### src/rtl/control_unit_pkg.sv
// Shared constants for the multi-cycle control unit: opcodes, stage encoding,
// and the PC-source / ALU-op / stack-pointer select encodings.
package control_unit_pkg;

  localparam logic [5:0] opAnd   = 6'd0;
  localparam logic [5:0] opAdd   = 6'd1;
  localparam logic [5:0] opSub   = 6'd2;
  localparam logic [5:0] opAndi  = 6'd3;
  localparam logic [5:0] opAddi  = 6'd4;
  localparam logic [5:0] opLw    = 6'd5;
  localparam logic [5:0] opLwpoi = 6'd6;
  localparam logic [5:0] opSw    = 6'd7;
  localparam logic [5:0] opBgt   = 6'd8;
  localparam logic [5:0] opBlt   = 6'd9;
  localparam logic [5:0] opBeq   = 6'd10;
  localparam logic [5:0] opBne   = 6'd11;
  localparam logic [5:0] opJmp   = 6'd12;
  localparam logic [5:0] opCall  = 6'd13;
  localparam logic [5:0] opRet   = 6'd14;
  localparam logic [5:0] opPush  = 6'd15;
  localparam logic [5:0] opPop   = 6'd16;

  localparam logic [2:0] pcInc    = 3'd0;
  localparam logic [2:0] pcBranch = 3'd1;
  localparam logic [2:0] pcJump   = 3'd2;
  localparam logic [2:0] pcStack  = 3'd3;

  localparam logic [1:0] aluAnd = 2'b00;
  localparam logic [1:0] aluAdd = 2'b01;
  localparam logic [1:0] aluSub = 2'b10;

  localparam logic [1:0] spHold = 2'b00;
  localparam logic [1:0] spInc  = 2'b01;
  localparam logic [1:0] spDec  = 2'b10;

  typedef enum logic [2:0] {
    sIF  = 3'd0,
    sID  = 3'd1,
    sEX  = 3'd2,
    sMEM = 3'd3,
    sWB  = 3'd4
  } stateT;

  function automatic logic isAluOp(input logic [5:0] op);
    return op <= opAddi;
  endfunction

  function automatic logic isBranch(input logic [5:0] op);
    return (op >= opBgt) && (op <= opBne);
  endfunction

  // One-hot {IF, ID, EX, MEM, WB}
  function automatic logic [4:0] stageEnables(input stateT st);
    case (st)
      sIF:     return 5'b10000;
      sID:     return 5'b01000;
      sEX:     return 5'b00100;
      sMEM:    return 5'b00010;
      sWB:     return 5'b00001;
      default: return 5'b10000;
    endcase
  endfunction

endpackage

### src/rtl/control_unit_if.sv
// Control bundle between the control unit (master) and the datapath (slave).
interface control_unit_if;
  logic [2:0] sigPCSrc;
  logic       sigDstReg;
  logic       sigRB;
  logic       sigENW;
  logic       sigALUSrc;
  logic [1:0] sigALUOp;
  logic       sigExt;
  logic [1:0] sigNewSP;
  logic       sigStackMem;
  logic       sigAddData;
  logic       sigMemR;
  logic       sigMemW;
  logic       sigWB;
  logic       sigWriteVal;
  logic       enIF, enID, enE, enMem, enWRB;
  logic       zeroFlag, negativeFlag, fullFlag, emptyFlag;
  logic [5:0] instructionCode;

  modport master (
    output sigPCSrc, sigDstReg, sigRB, sigENW, sigALUSrc, sigALUOp, sigExt,
           sigNewSP, sigStackMem, sigAddData, sigMemR, sigMemW, sigWB, sigWriteVal,
           enIF, enID, enE, enMem, enWRB,
    input  zeroFlag, negativeFlag, fullFlag, emptyFlag, instructionCode
  );

  modport slave (
    input  sigPCSrc, sigDstReg, sigRB, sigENW, sigALUSrc, sigALUOp, sigExt,
           sigNewSP, sigStackMem, sigAddData, sigMemR, sigMemW, sigWB, sigWriteVal,
           enIF, enID, enE, enMem, enWRB,
    output zeroFlag, negativeFlag, fullFlag, emptyFlag, instructionCode
  );
endinterface

### src/rtl/control_unit_stage_sequencer.sv
// Stage sequencer: state register, per-opcode next-stage logic, registered one-hot enables.
//  state | meaning
//  sIF   | instruction fetch; opcode latched on exit
//  sID   | decode; JMP/NOP end here
//  sEX   | execute; branches resolve and end here
//  sMEM  | data memory / stack access; SW, PUSH, CALL, RET end here
//  sWB   | register-file write back
module stage_sequencer
  import control_unit_pkg::*;
(
  input  logic       clock,
  input  logic       reset,
  input  logic [5:0] opcode,
  output stateT      state,
  output logic       enIF,
  output logic       enID,
  output logic       enE,
  output logic       enMem,
  output logic       enWRB
);

  stateT      nextState;
  logic [4:0] enables;

  always_comb begin
    nextState = sIF;
    case (state)
      sIF: nextState = sID;
      sID: begin
        if (opcode == opCall || opcode == opRet)       nextState = sMEM;
        else if (opcode <= opPop && opcode != opJmp)   nextState = sEX;
        else                                           nextState = sIF;
      end
      sEX: begin
        if (isBranch(opcode))     nextState = sIF;
        else if (isAluOp(opcode)) nextState = sWB;
        else                      nextState = sMEM;
      end
      sMEM: begin
        if (opcode == opLw || opcode == opLwpoi || opcode == opPop) nextState = sWB;
        else                                                        nextState = sIF;
      end
      default: nextState = sIF;
    endcase
  end

  always_ff @(posedge clock or posedge reset) begin
    if (reset) begin
      state   <= sIF;
      enables <= 5'b10000;
    end else begin
      state   <= nextState;
      enables <= stageEnables(nextState);
    end
  end

  assign {enIF, enID, enE, enMem, enWRB} = enables;

endmodule

### src/rtl/control_unit.sv
// Multi-cycle control unit: latches the opcode at fetch and decodes datapath
// selects and stage-gated strobes from the latched opcode, stage and flags.
module control_unit
  import control_unit_pkg::*;
(
  input  logic            clock,
  input  logic            reset,
  control_unit_if.master  bus
);

  stateT      state;
  logic [5:0] opcode;
  logic       taken;

  stage_sequencer uSequencer (
    .clock  (clock),
    .reset  (reset),
    .opcode (opcode),
    .state  (state),
    .enIF   (bus.enIF),
    .enID   (bus.enID),
    .enE    (bus.enE),
    .enMem  (bus.enMem),
    .enWRB  (bus.enWRB)
  );

  always_ff @(posedge clock or posedge reset) begin
    if (reset)             opcode <= opAnd;
    else if (state == sIF) opcode <= bus.instructionCode;
  end

  always_comb begin
    case (opcode)
      opBgt:   taken = bus.negativeFlag;
      opBlt:   taken = !bus.negativeFlag && !bus.zeroFlag;
      opBeq:   taken = bus.zeroFlag;
      opBne:   taken = !bus.zeroFlag;
      default: taken = 1'b0;
    endcase
  end

  always_comb begin
    bus.sigPCSrc    = pcInc;
    bus.sigDstReg   = 1'b0;
    bus.sigRB       = 1'b0;
    bus.sigENW      = 1'b0;
    bus.sigALUSrc   = 1'b0;
    bus.sigALUOp    = aluAnd;
    bus.sigExt      = 1'b0;
    bus.sigNewSP    = spHold;
    bus.sigStackMem = 1'b0;
    bus.sigAddData  = 1'b0;
    bus.sigMemR     = 1'b0;
    bus.sigMemW     = 1'b0;
    bus.sigWB       = 1'b0;
    bus.sigWriteVal = 1'b0;

    // In IF the latched opcode belongs to the previous instruction, so selects stay quiet.
    if (state != sIF) begin
      bus.sigDstReg   = (opcode == opAndi) || (opcode == opAddi) || (opcode == opLw);
      bus.sigRB       = (opcode == opSw) || (opcode == opPush);
      bus.sigALUSrc   = (opcode >= opAndi) && (opcode <= opSw);
      bus.sigExt      = (opcode != opAndi);
      bus.sigStackMem = (opcode >= opCall) && (opcode <= opPop);
      bus.sigAddData  = (opcode == opCall);
      bus.sigWB       = (opcode == opLw) || (opcode == opLwpoi) || (opcode == opPop);
      case (opcode)
        opAnd, opAndi:                     bus.sigALUOp = aluAnd;
        opAdd, opAddi, opLw, opLwpoi, opSw: bus.sigALUOp = aluAdd;
        opSub, opBgt, opBlt, opBeq, opBne: bus.sigALUOp = aluSub;
        default:                           bus.sigALUOp = aluAnd;
      endcase
    end

    case (state)
      sID: if (opcode == opJmp) bus.sigPCSrc = pcJump;
      sEX: if (isBranch(opcode) && taken) bus.sigPCSrc = pcBranch;
      sMEM: begin
        case (opcode)
          opLw, opLwpoi: bus.sigMemR = 1'b1;
          opSw:          bus.sigMemW = 1'b1;
          opPush: if (!bus.fullFlag) begin
            bus.sigMemW  = 1'b1;
            bus.sigNewSP = spInc;
          end
          opCall: begin
            bus.sigPCSrc = pcJump;
            if (!bus.fullFlag) begin
              bus.sigMemW  = 1'b1;
              bus.sigNewSP = spInc;
            end
          end
          opPop: if (!bus.emptyFlag) begin
            bus.sigMemR  = 1'b1;
            bus.sigNewSP = spDec;
          end
          // An empty stack turns RET into a plain fall-through.
          opRet: if (!bus.emptyFlag) begin
            bus.sigMemR  = 1'b1;
            bus.sigNewSP = spDec;
            bus.sigPCSrc = pcStack;
          end
          default: ;
        endcase
      end
      sWB: begin
        bus.sigENW = isAluOp(opcode) || (opcode == opLw) || (opcode == opLwpoi) ||
                     ((opcode == opPop) && !bus.emptyFlag);
        bus.sigWriteVal = (opcode == opLwpoi);
      end
      default: ;
    endcase
  end

endmodule

### src/flat_wrapper.sv
// flat-port wrapper written by rule: the top's interface ports become plain ports
module control_unit_flat import control_unit_pkg::*;
  (clock, reset, bus_sigPCSrc, bus_sigDstReg, bus_sigRB, bus_sigENW, bus_sigALUSrc, bus_sigALUOp, bus_sigExt, bus_sigNewSP, bus_sigStackMem, bus_sigAddData, bus_sigMemR, bus_sigMemW, bus_sigWB, bus_sigWriteVal, bus_enIF, bus_enID, bus_enE, bus_enMem, bus_enWRB, bus_zeroFlag, bus_negativeFlag, bus_fullFlag, bus_emptyFlag, bus_instructionCode);
  control_unit_if bus_i ();
  input  logic clock;
  input  logic reset;
  output wire logic [$bits(bus_i.sigPCSrc)-1:0] bus_sigPCSrc;
  output wire logic [$bits(bus_i.sigDstReg)-1:0] bus_sigDstReg;
  output wire logic [$bits(bus_i.sigRB)-1:0] bus_sigRB;
  output wire logic [$bits(bus_i.sigENW)-1:0] bus_sigENW;
  output wire logic [$bits(bus_i.sigALUSrc)-1:0] bus_sigALUSrc;
  output wire logic [$bits(bus_i.sigALUOp)-1:0] bus_sigALUOp;
  output wire logic [$bits(bus_i.sigExt)-1:0] bus_sigExt;
  output wire logic [$bits(bus_i.sigNewSP)-1:0] bus_sigNewSP;
  output wire logic [$bits(bus_i.sigStackMem)-1:0] bus_sigStackMem;
  output wire logic [$bits(bus_i.sigAddData)-1:0] bus_sigAddData;
  output wire logic [$bits(bus_i.sigMemR)-1:0] bus_sigMemR;
  output wire logic [$bits(bus_i.sigMemW)-1:0] bus_sigMemW;
  output wire logic [$bits(bus_i.sigWB)-1:0] bus_sigWB;
  output wire logic [$bits(bus_i.sigWriteVal)-1:0] bus_sigWriteVal;
  output wire logic [$bits(bus_i.enIF)-1:0] bus_enIF;
  output wire logic [$bits(bus_i.enID)-1:0] bus_enID;
  output wire logic [$bits(bus_i.enE)-1:0] bus_enE;
  output wire logic [$bits(bus_i.enMem)-1:0] bus_enMem;
  output wire logic [$bits(bus_i.enWRB)-1:0] bus_enWRB;
  input wire logic [$bits(bus_i.zeroFlag)-1:0] bus_zeroFlag;
  input wire logic [$bits(bus_i.negativeFlag)-1:0] bus_negativeFlag;
  input wire logic [$bits(bus_i.fullFlag)-1:0] bus_fullFlag;
  input wire logic [$bits(bus_i.emptyFlag)-1:0] bus_emptyFlag;
  input wire logic [$bits(bus_i.instructionCode)-1:0] bus_instructionCode;
  assign bus_sigPCSrc = bus_i.sigPCSrc;
  assign bus_sigDstReg = bus_i.sigDstReg;
  assign bus_sigRB = bus_i.sigRB;
  assign bus_sigENW = bus_i.sigENW;
  assign bus_sigALUSrc = bus_i.sigALUSrc;
  assign bus_sigALUOp = bus_i.sigALUOp;
  assign bus_sigExt = bus_i.sigExt;
  assign bus_sigNewSP = bus_i.sigNewSP;
  assign bus_sigStackMem = bus_i.sigStackMem;
  assign bus_sigAddData = bus_i.sigAddData;
  assign bus_sigMemR = bus_i.sigMemR;
  assign bus_sigMemW = bus_i.sigMemW;
  assign bus_sigWB = bus_i.sigWB;
  assign bus_sigWriteVal = bus_i.sigWriteVal;
  assign bus_enIF = bus_i.enIF;
  assign bus_enID = bus_i.enID;
  assign bus_enE = bus_i.enE;
  assign bus_enMem = bus_i.enMem;
  assign bus_enWRB = bus_i.enWRB;
  assign bus_i.zeroFlag = bus_zeroFlag;
  assign bus_i.negativeFlag = bus_negativeFlag;
  assign bus_i.fullFlag = bus_fullFlag;
  assign bus_i.emptyFlag = bus_emptyFlag;
  assign bus_i.instructionCode = bus_instructionCode;
  control_unit u_core (.clock(clock), .reset(reset), .bus(bus_i));
endmodule
### config.mk
export PLATFORM = asap7
export DESIGN_NAME = control_unit_flat
export DESIGN_NICKNAME = d
export VERILOG_FILES = /design/src/rtl/control_unit_pkg.sv /design/src/rtl/control_unit_if.sv /design/src/rtl/control_unit_stage_sequencer.sv /design/src/rtl/control_unit.sv /design/src/flat_wrapper.sv
export SDC_FILE = /design/constraint.sdc
export NUM_CORES = 1
export LEC_CHECK = 0
export BUFFER_PORTS_ARGS = -buffer_cell BUFx4_ASAP7_75t_R
export CAP_MARGIN = 5
export CORE_MARGIN = 1
export CORE_UTILIZATION = 25
export CORNER = TC
export CTS_BUF_LIST = BUFx8_ASAP7_75t_R
export DETAILED_ROUTE_END_ITERATION = 10
export GPL_ROUTABILITY_DRIVEN = 0
export HOLD_SLACK_MARGIN = 12.0
export PLACE_DENSITY = 0.43
export SYNTH_ARGS = -nofsm -noshare
export SYNTH_HDL_FRONTEND = slang
export SYNTH_SLANG_ARGS = --single-unit
### constraint.sdc
# times in ps, capacitances in fF
create_clock -name clock -period 380 [get_ports clock]
set_input_delay 19 -clock clock [delete_from_list [all_inputs] [get_ports clock]]
set_output_delay 19 -clock clock [all_outputs]
set_load 5 [all_outputs]
==> results of run 1 <==
## state kept, by name, indices dropped and copies added, names as in the netlist
name	cells
u_core.opcode	6
u_core.uSequencer.state	3
u_core.uSequencer.enables	4
## cell usage in the layout, fill, tap and decap left out, types with 4 or more instances in the layout
master | synthesis | final
AO21x1_ASAP7_75t_R | 6 | 6
OA21x2_ASAP7_75t_R | 11 | 11
AND3x1_ASAP7_75t_R | 12 | 12
TIEHIx1_ASAP7_75t_R | 1 | 13
AND2x2_ASAP7_75t_R | 6 | 6
DFFASRHQNx1_ASAP7_75t_R | 13 | 13
OR3x1_ASAP7_75t_R | 4 | 4
INVx1_ASAP7_75t_R | 16 | 17
BUFx4_ASAP7_75t_R | 0 | 33
OR2x2_ASAP7_75t_R | 6 | 6
AND4x1_ASAP7_75t_R | 5 | 5
NAND2x1_ASAP7_75t_R | 5 | 5
## routing by layer
layer  global-route usage  vias up
M5                0.01759        0
M1                      -      487
M6                      0        0
M2                 0.1035      649
M4                0.01645       16
M3                0.09792       80
M7                      0        -
## worst max path at each step
stage | from | to | cells after the start
detailed placement | u_core.uSequencer.state[1] | bus_sigALUOp[1] | 6
global route | u_core.uSequencer.state[1] | bus_sigALUOp[1] | 6
floorplan | u_core.uSequencer.state[1] | bus_sigMemW | 4
finish | u_core.uSequencer.state[1] | bus_sigALUOp[1] | 6
CTS | u_core.uSequencer.state[1] | bus_sigALUOp[1] | 6
global placement | u_core.uSequencer.state[1] | bus_sigALUOp[1] | 6
## per-stage QoR
| stage | std cells | area, um^2 | hold slack, ps |
|---|---|---|---|
| after floorplan | 132 | 15.31 | 25.21 |
| after global placement | 214 | 19.57 | 53.87 |
| after detailed placement | 214 | 19.57 | 54.47 |
| after CTS | 220 | 20.28 | 21.24 |
| after global routing | 220 | 20.28 | 21.45 |
| final | 220 | 20.28 | 21.65 |
## critical path, cell delays in order (launching register included)
cell and delay (ps):
DFFASRHQNx1_ASAP7_75t_R 66, INVx1_ASAP7_75t_R 27, OR3x2_ASAP7_75t_R 66, INVx4_ASAP7_75t_R 26, NOR2x1_ASAP7_75t_R 19, OA211x2_ASAP7_75t_R 37, BUFx4_ASAP7_75t_R 32
## layout make-up
cell class	count	area (um^2)	share of cell area
clock buffers	3	0.5249	0.02588
flip-flops and latches	13	4.928	0.2430
multi-input cells	79	8.121	0.4004
repair buffers	35	3.514	0.1733
clock inverters	1	0.04374	0.002157
inverters	19	0.9040	0.04457
well taps	56	1.633	0.08052
tie cells	14	0.6124	0.03019
## report_power, final
part	internal [uW]	total, uW	leakage [uW]	switching [uW]
sequential	63.3	90.2	0.00224	26.9
clock	27.2	41.0	0.000742	13.8
combinational	76.0	173	0.0145	97.3
total	166	305	0.0174	138
## kinds of logic (layout without fill, tap and decap cells)
kind of cell / after synthesis / after routing
AOI/OAI and AO/OA: 29 / 29
xor gates and xnor gates: 1 / 1
buffers and inverters: 26 / 58
DFF: 13 / 13
other: 2 / 14
and+or+nand+nor: 49 / 49
==> summary by stage, run 1 <==
Status
The run finished with clean final reports.

Logic synthesis
The synthesized-area fraction occupied by adder cells is 0. By count the netlist is led by 16 x INVx1_ASAP7_75t_R, 13 x DFFASRHQNx1_ASAP7_75t_R, 12 x AND3x1_ASAP7_75t_R, 11 x OA21x2_ASAP7_75t_R. The number of synthesis warnings is 1. The mean area per synthesized cell is 0.1232 um^2.

The dominant combinational cell family by area after synthesis is simple AND/OR/NAND/NOR gates. Counting flops and latches in the post-synthesis netlist gives 13. Of the synthesized area, sequential elements account for 0.3333. The cell type with the highest aggregate area in the netlist is DFFASRHQNx1_ASAP7_75t_R. In this run the cell area of the synthesized design comes to 14.78 um^2. Synthesis produced a netlist whose cell count is 120. The share of the synthesized area in the top cell type is 0.3333. Of the total synthesized cell area, the portion taken by XOR and XNOR cells is 0.01085. The most common cell in the synthesized netlist is INVx1_ASAP7_75t_R. The simple-gate share of the synthesized area is 0.3235.

The post-synthesis compound-gate area fraction was 0.2150. Sorting the synthesized cells by area gives the leading types as DFFASRHQNx1_ASAP7_75t_R 33%, OA21x2_ASAP7_75t_R 7.6%, AND3x1_ASAP7_75t_R 7.1%. The number of library cell types mapped by synthesis is 34. In the synthesized netlist the async set-or-reset flop fraction comes to 1.000.

The predominant post-synthesis flop cell is DFFASRHQNx1_ASAP7_75t_R.

Min path
The hold path depth is 3. In this run the most critical hold path is launched from bus_instructionCode[3]. The path with the worst hold slack has its endpoint at u_core.opcode[3].

The class of the tightest hold or removal check is in2reg.

Detailed routing
For this run, design rule violations remaining after detail routing come to 0. The routed length on M4 is 29 um. The routed length on M2 is roughly 150 um.

The post-detailed-route wirelength per cell is 1.691 um. Summed over all layers, the routed wires come to between 300 and 400 um. The length of routed M3 wiring is 178 um.

Routed signal wires occupy layers up through M5. Using the TritonRoute via totals, the vias-per-cell ratio works out to 5.600. The overall via count from detail_route is around 1,200. The total iterations of the first detailed-routing run is 4.

The post-detailed-route count of antenna-violating nets is 0. The starting DRC count in detailed routing is 12.

Clock network
For the worst-skew pair, the clock arrives at the later sink with an insertion delay of 43 ps. The post-cts hold buffer count is 2. The buffer count from post-CTS setup fixing is 0.

The cell sitting at the root of the clock tree is a BUFx8_ASAP7_75t_R. The number of gates resized after CTS was 0. The clock-pin slew reported for the worst setup and hold paths after clock tree synthesis is 12 ps. The sink count of the clock tree is 13. CTS built an H-tree with a depth of 1. The TritonCTS buffer count is 3.

The clock tree from TritonCTS is done. In this run the deepest clock path goes through 2 buffers.

GRT
Summed over all layers, the global routing overflow is 0. Entering global routing, the biggest net connects 17 pins. The number of global-route vias before repair was 1,148. Across every metal layer, demand over resource in global routing totals 0.04846.

The first global-routing pass estimated 575 um of wire.

STA
The clock period minus final worst setup slack is 339.6 ps. The transition time at the pin with the least slew margin is between 100 and 150 ps. The relative slew slack is 0.6504. Setup violations remaining at the end of the flow were counted as 0. The total count of hold-check failures in the final report is 0. The worst path meets setup with 40.41 ps of slack. The period utilization is 0.8936.

The final max-slew violation count is 0. Setup repair after global routing left no endpoint under its margin. Summed over all failing endpoints, the final setup total negative slack is 0 ps. The final clock skew is 1.155 ps. The highest attainable clock frequency is 2.945 GHz.

Placed design
During placement, the flow inserted port buffers numbering 33. The placed wire-length estimate after detailed placement is between 300 and 400 um. Timing analysis after detailed placement gives a worst setup slack of 89.01 ps.

Setup path
STA puts the critical path data required time at 361 ps. In this run the worst path has a maximum fanout of 16. The capturing point of the worst reg2reg path is u_core.uSequencer.enables[4].

The kind of critical path is reg2out. STA classifies the critical path endpoint as an output port. The logic depth of the worst register-to-register path is 4. The start of the worst register-to-register path is u_core.opcode[0]. The worst setup path is launched from a flip-flop. The data arrival time of the critical path is 321 ps. In this run the register-to-register setup slack is 121 ps.

Final layout
The repair_antennas step left the layout with diodes totalling 0. The fraction of layout instances using a drive strength above 1 is 0.4634. The fill cell total of the finished layout is 309. The net total in the final layout is 177. The final design utilization is 0.3523. The layout overhead on the synthesized area is 37.18%.

Die
The die outline area is 93.90 um^2. The floorplan die width is approximately 9.7 um. For this configuration, the core starts out at a cell density of 0.2568. Row generation in the floorplan step produced 28 rows. The floorplan step defined a core boundary enclosing approximately 58 um^2. Pin placement for this block handled 35 I/O pins. The die boundary height is approximately 9.7 um.

Pwr
Across the VDD grid, the largest voltage drop is 2.643 mV. Total power for the finished layout comes to 304.5 uW. The static leakage power is 0.01744 uW.

The power density over the cells is 15,020 nW/um^2.

Flow run
The number of violations of the max-capacitance limit is 0.
Power figures use the tool's default switching activity.
==> run 2, diff against run 1 <==
- ABC_AREA: not set -> 1
==> run 2 against run 1 <==
- fmax is 4.5% higher
- worst setup slack better by 15 ps
- sequential cell count stayed put
- global-route usage fell by 0.30 points
- die area is 6.1% higher
- critical path depth grew 1
- largest power group unchanged
- sequential share of layout area down 2.1 points
- clock power increased by 5%
- critical endpoint is now bus_sigPCSrc[1]
- clock skew is 0.086 ps higher
- hold slack got worse by 1.2 ps
- utilization up 0.42 points
- via count is 3.7% lower
==> summary by stage, run 2 <==
Logic synthesis
The fraction of the yosys area taken by sequential cells is 0.3092 (-0.02409). The area of the mapped netlist is 15.94 um^2 (+7.8%). The synthesized-area fraction occupied by adder cells is 0 (unchanged).

Yosys instantiated no cell more often than INVx1_ASAP7_75t_R. The post-synthesis xor/xnor area fraction is 0 (-0.01085). The number of library cell types mapped by synthesis is 28 (-18%). By area, the combinational part of the netlist is dominated by simple AND/OR/NAND/NOR gates. The number of synthesis warnings is 1 (unchanged).

The post-synthesis compound-gate area fraction is 0.1674 (-0.04756). The simple-gate share of the synthesized area is 0.4154 (+0.09190). The synthesized netlist cell count is 130 (+8.3%). The post-synthesis sequential element count is 13 (unchanged). The cell type with the highest aggregate area in the netlist is DFFASRHQNx1_ASAP7_75t_R.

By count the netlist is led by 19 x INVx1_ASAP7_75t_R, 15 x NOR2x1_ASAP7_75t_R, 13 x DFFASRHQNx1_ASAP7_75t_R, 12 x NAND2x1_ASAP7_75t_R, 10 x AO21x1_ASAP7_75t_R. Ranked by total cell area, the synthesized netlist is headed by DFFASRHQNx1_ASAP7_75t_R 31%, NOR2x1_ASAP7_75t_R 8.2%, NAND2x1_ASAP7_75t_R 6.6%. The mean area per synthesized cell is 0.1226 um^2 (-0.50%). The predominant post-synthesis flop cell is DFFASRHQNx1_ASAP7_75t_R. The share of the synthesized area in the top cell type was 0.3092 (-0.02409).

The fraction of synthesis flops using an asynchronous set or reset pin is 1.000 (unchanged).

STA
The count of endpoints failing setup in the final report is 0 (unchanged). The final clock skew is 1.241 ps (+0.08614 ps). The final max-slew violation count is 0 (unchanged). The total count of hold-check failures in the final report is 0 (unchanged). The transition time at the pin with the least slew margin is 114.6 ps (+2.750 ps). The aggregate negative setup slack is 0 ps (unchanged).

The highest attainable clock frequency is 3.078 GHz (+4.5%). The period utilization is 0.8550 (-0.03866). The clock period minus final worst setup slack is 324.9 ps (-14.69 ps). Setup repair after global routing left no endpoint under its margin. The relative slew slack is 0.6418 (-0.008595).

Setup path
The logic depth of the worst register-to-register path is 6 (+2). The buffering stage count on the worst path with inverters included is 1 (-2). The critical path starts at u_core.opcode[5].

The endpoint identified for the worst register-to-register timing path is u_core.uSequencer.enables[4]. The family of cells with the greatest summed delay on the critical path is simple AND/OR/NAND/NOR gates. On the critical path, the stage with the largest delay is an instance of DFFASRHQNx1_ASAP7_75t_R. The critical path required time is 361 ps (about the same).

In this run the critical register-to-register path is launched from u_core.opcode[1]. The maximum fanout along the worst path is 7 (-9). The data arrival time of the critical path was 306 ps (-15 ps).

STA classifies the critical path startpoint as a flip-flop. The kind of critical path is reg2out. The cell depth of the worst setup path is 7 (+1). The critical path goes through NAND2x2, NOR2x1, NAND2x1, NOR2x1, NAND2x1, NAND3x1, BUFx4. The capture point of the worst path is bus_sigPCSrc[1].

The delay contributed by the slowest stage of the critical path was 77 ps (+10 ps). The type of destination of the critical path is an output port. The flop-to-flop setup slack came to 121 ps (about the same).

Final layout
The fraction of layout instances using a drive strength above 1 is 0.3846 (-0.07880). The final antenna diode count came to 0 (unchanged). The net total in the final layout is 195 (+10%).

In the final layout, the registers with the most flip-flops are u_core.opcode x6, u_core.uSequencer.enables x4, u_core.uSequencer.state x3. The flip-flop count of the largest register after layout came to 6 (unchanged). The layout overhead on the synthesized area is 39.07%. The register bank with the most flops is u_core.opcode. The most frequent standard cell in the layout excluding fill and tap cells is BUFx4_ASAP7_75t_R. In the layout the commonest cells are 33 x BUFx4_ASAP7_75t_R, 19 x INVx1_ASAP7_75t_R, 15 x NOR2x1_ASAP7_75t_R. The post-route non-filler standard cell count came to 240 (+9.1%).

The final instance area was 22.16 um^2 (+9.3%). The final design utilization is 0.3566 (+0.004226).

Clock network
The post-cts hold buffer count is 7 (+5). The source-to-sink clock delay at the later pin of the worst-skew pair is 43 ps (about the same). The cell at the root of the clock tree is BUFx8_ASAP7_75t_R. The TritonCTS buffer count was 3 (unchanged).

The H-tree depth reported by CTS came to 1 (unchanged). The number of instances resized during post-cts repair is 0 (unchanged). The buffer count from post-CTS setup fixing is 0 (unchanged). The clock-pin slew reported for the worst setup and hold paths after clock tree synthesis is 13 ps (about the same). TritonCTS built the clock tree. The worst-case clock buffer depth is 2 (unchanged). The sink count of the clock tree is 13 (unchanged).

GRT
The first-pass GRT wire length was 556 um (-3.3%). The overall overflow remaining after global route was 0 (unchanged). The pin count of the biggest net entering global routing came to 14 (-3). The overall fraction of global-route tracks in use came to 0.04550 (-0.002959). The number of global-route vias before repair was 1,154 (+0.52%).

Die
The starting utilization of the core area is 0.2564 (-0.0004448). The number of standard-cell rows in the floorplan came to 29 (+3.6%). The placeable core region came to 62.15 um^2 (+8.0%). The die boundary height is 9.983 um (+3.0%). The die outline area is 99.66 um^2 (+6.1%). The floorplan die width is 9.983 um (+3.0%). The number of placed I/O pins was 35 (unchanged).

Pwr
The power density over the cells was 17,390 nW/um^2 (+16%). The worst-case vdd ir drop came to 2.308 mV (-13%). The static leakage power is 0.01783 uW (+2.2%). The overall power after layout came to 385.3 uW (+27%).

Status
The flow ran to the end, and the final reports show no timing, DRC or antenna violations.

Detailed routing
The post-route DRC violation count is 0 (unchanged). The post-detailed-route wirelength per cell came to 1.479 um (-13%). The final wirelength was 355 um (-4.6%). The starting DRC count in detailed routing came to 18 (+6). The total iterations of the first detailed-routing run is 3 (-1). The overall via count from detail_route is 1,187 (-3.7%). The detail-routed via count per cell is 4.946 (-12%). The post-detailed-route count of antenna-violating nets came to 0 (unchanged).

Placed design
The number of placed instances with taps included is 229 (+7.0%). The post-detailed-placement cell area is 21.07 um^2 (+7.7%). The placed wire-length estimate after detailed placement is 302 um (-2.0%). The number of buffers inserted by port buffering is 33 (unchanged).

Min path
The worst hold path belongs to the class in2reg. In this run the most critical hold path is launched from bus_instructionCode[4].

Flow run
The number of violations of the max-capacitance limit came to 0 (unchanged).
[run 2: cell types whose count changed after synthesis, moves of 6 or more]
cell,before,now
NOR2x1_ASAP7_75t_R,3,15
AOI21x1_ASAP7_75t_R,1,7
OA21x2_ASAP7_75t_R,11,1
NAND2x1_ASAP7_75t_R,5,12
NOR2x2_ASAP7_75t_R,0,6
[run 2: worst min path at each step]
stage               depth (start not counted)          endpoint  slack (ps)
detailed placement                          2  u_core.opcode[4]          51
floorplan                                   1  u_core.opcode[0]          25
CTS                                         3  u_core.opcode[4]          20
finish                                      3  u_core.opcode[4]          20
global placement                            2  u_core.opcode[4]          51
global route                                3  u_core.opcode[5]          20
[run 2: cell type report]
cell class	instances	area, um^2
fillers	342	39.99
inverters	23	1.094
flip-flops and latches	13	4.928
multi-input cells	87	9.287
tie cells	14	0.6124
well taps	58	1.691
clock buffers	3	0.5249
repair buffers	41	3.966
clock inverters	1	0.05832
[run 2: kinds of logic after synthesis]
| kind of cell | Yosys count |
|---|---|
| compound gates | 25 |
| simple gates | 62 |
| buf+inv | 28 |
| other cells | 2 |
| flops | 13 |
[run 2: layer usage]
metal  GRT usage  part of all wire  up-vias  wire length (um)
M1             -                 -      501                 -
M2        0.1049              0.43      615               152
M3       0.08307              0.46       54               162
M4       0.01233             0.068       17                24
M5       0.02271             0.045        0                16
M6             0                 0        0                 0
M7             0                 0        -                 0
[run 2: power by group]
| group | internal, uW | total [uW] | switching, uW |
|---|---|---|---|
| logic | 93.1 | 249 | 156 |
| clock network | 27.4 | 42.9 | 15.4 |
| registers | 65.5 | 93.0 | 27.6 |
[run 2: worst reg2reg max path, stage delays in order, from the launching register on]
cell,delay [ps]
DFFASRHQNx1_ASAP7_75t_R,96
AND2x4_ASAP7_75t_R,44
NAND2x2_ASAP7_75t_R,21
OAI21x1_ASAP7_75t_R,15
NAND2x1_ASAP7_75t_R,32
NAND3x1_ASAP7_75t_R,22
NOR2x2_ASAP7_75t_R,13
[run 2: stage by stage]
| step | setup slack, ps | hold WS, ps |
|---|---|---|
| after floorplan | 134.0 | 25.21 |
| after global placement | 106.9 | 51.25 |
| after detailed placement | 103.0 | 51.33 |
| after CTS | 54.22 | 19.87 |
| after global routing | 44.25 | 20.18 |
| final | 55.11 | 20.41 |
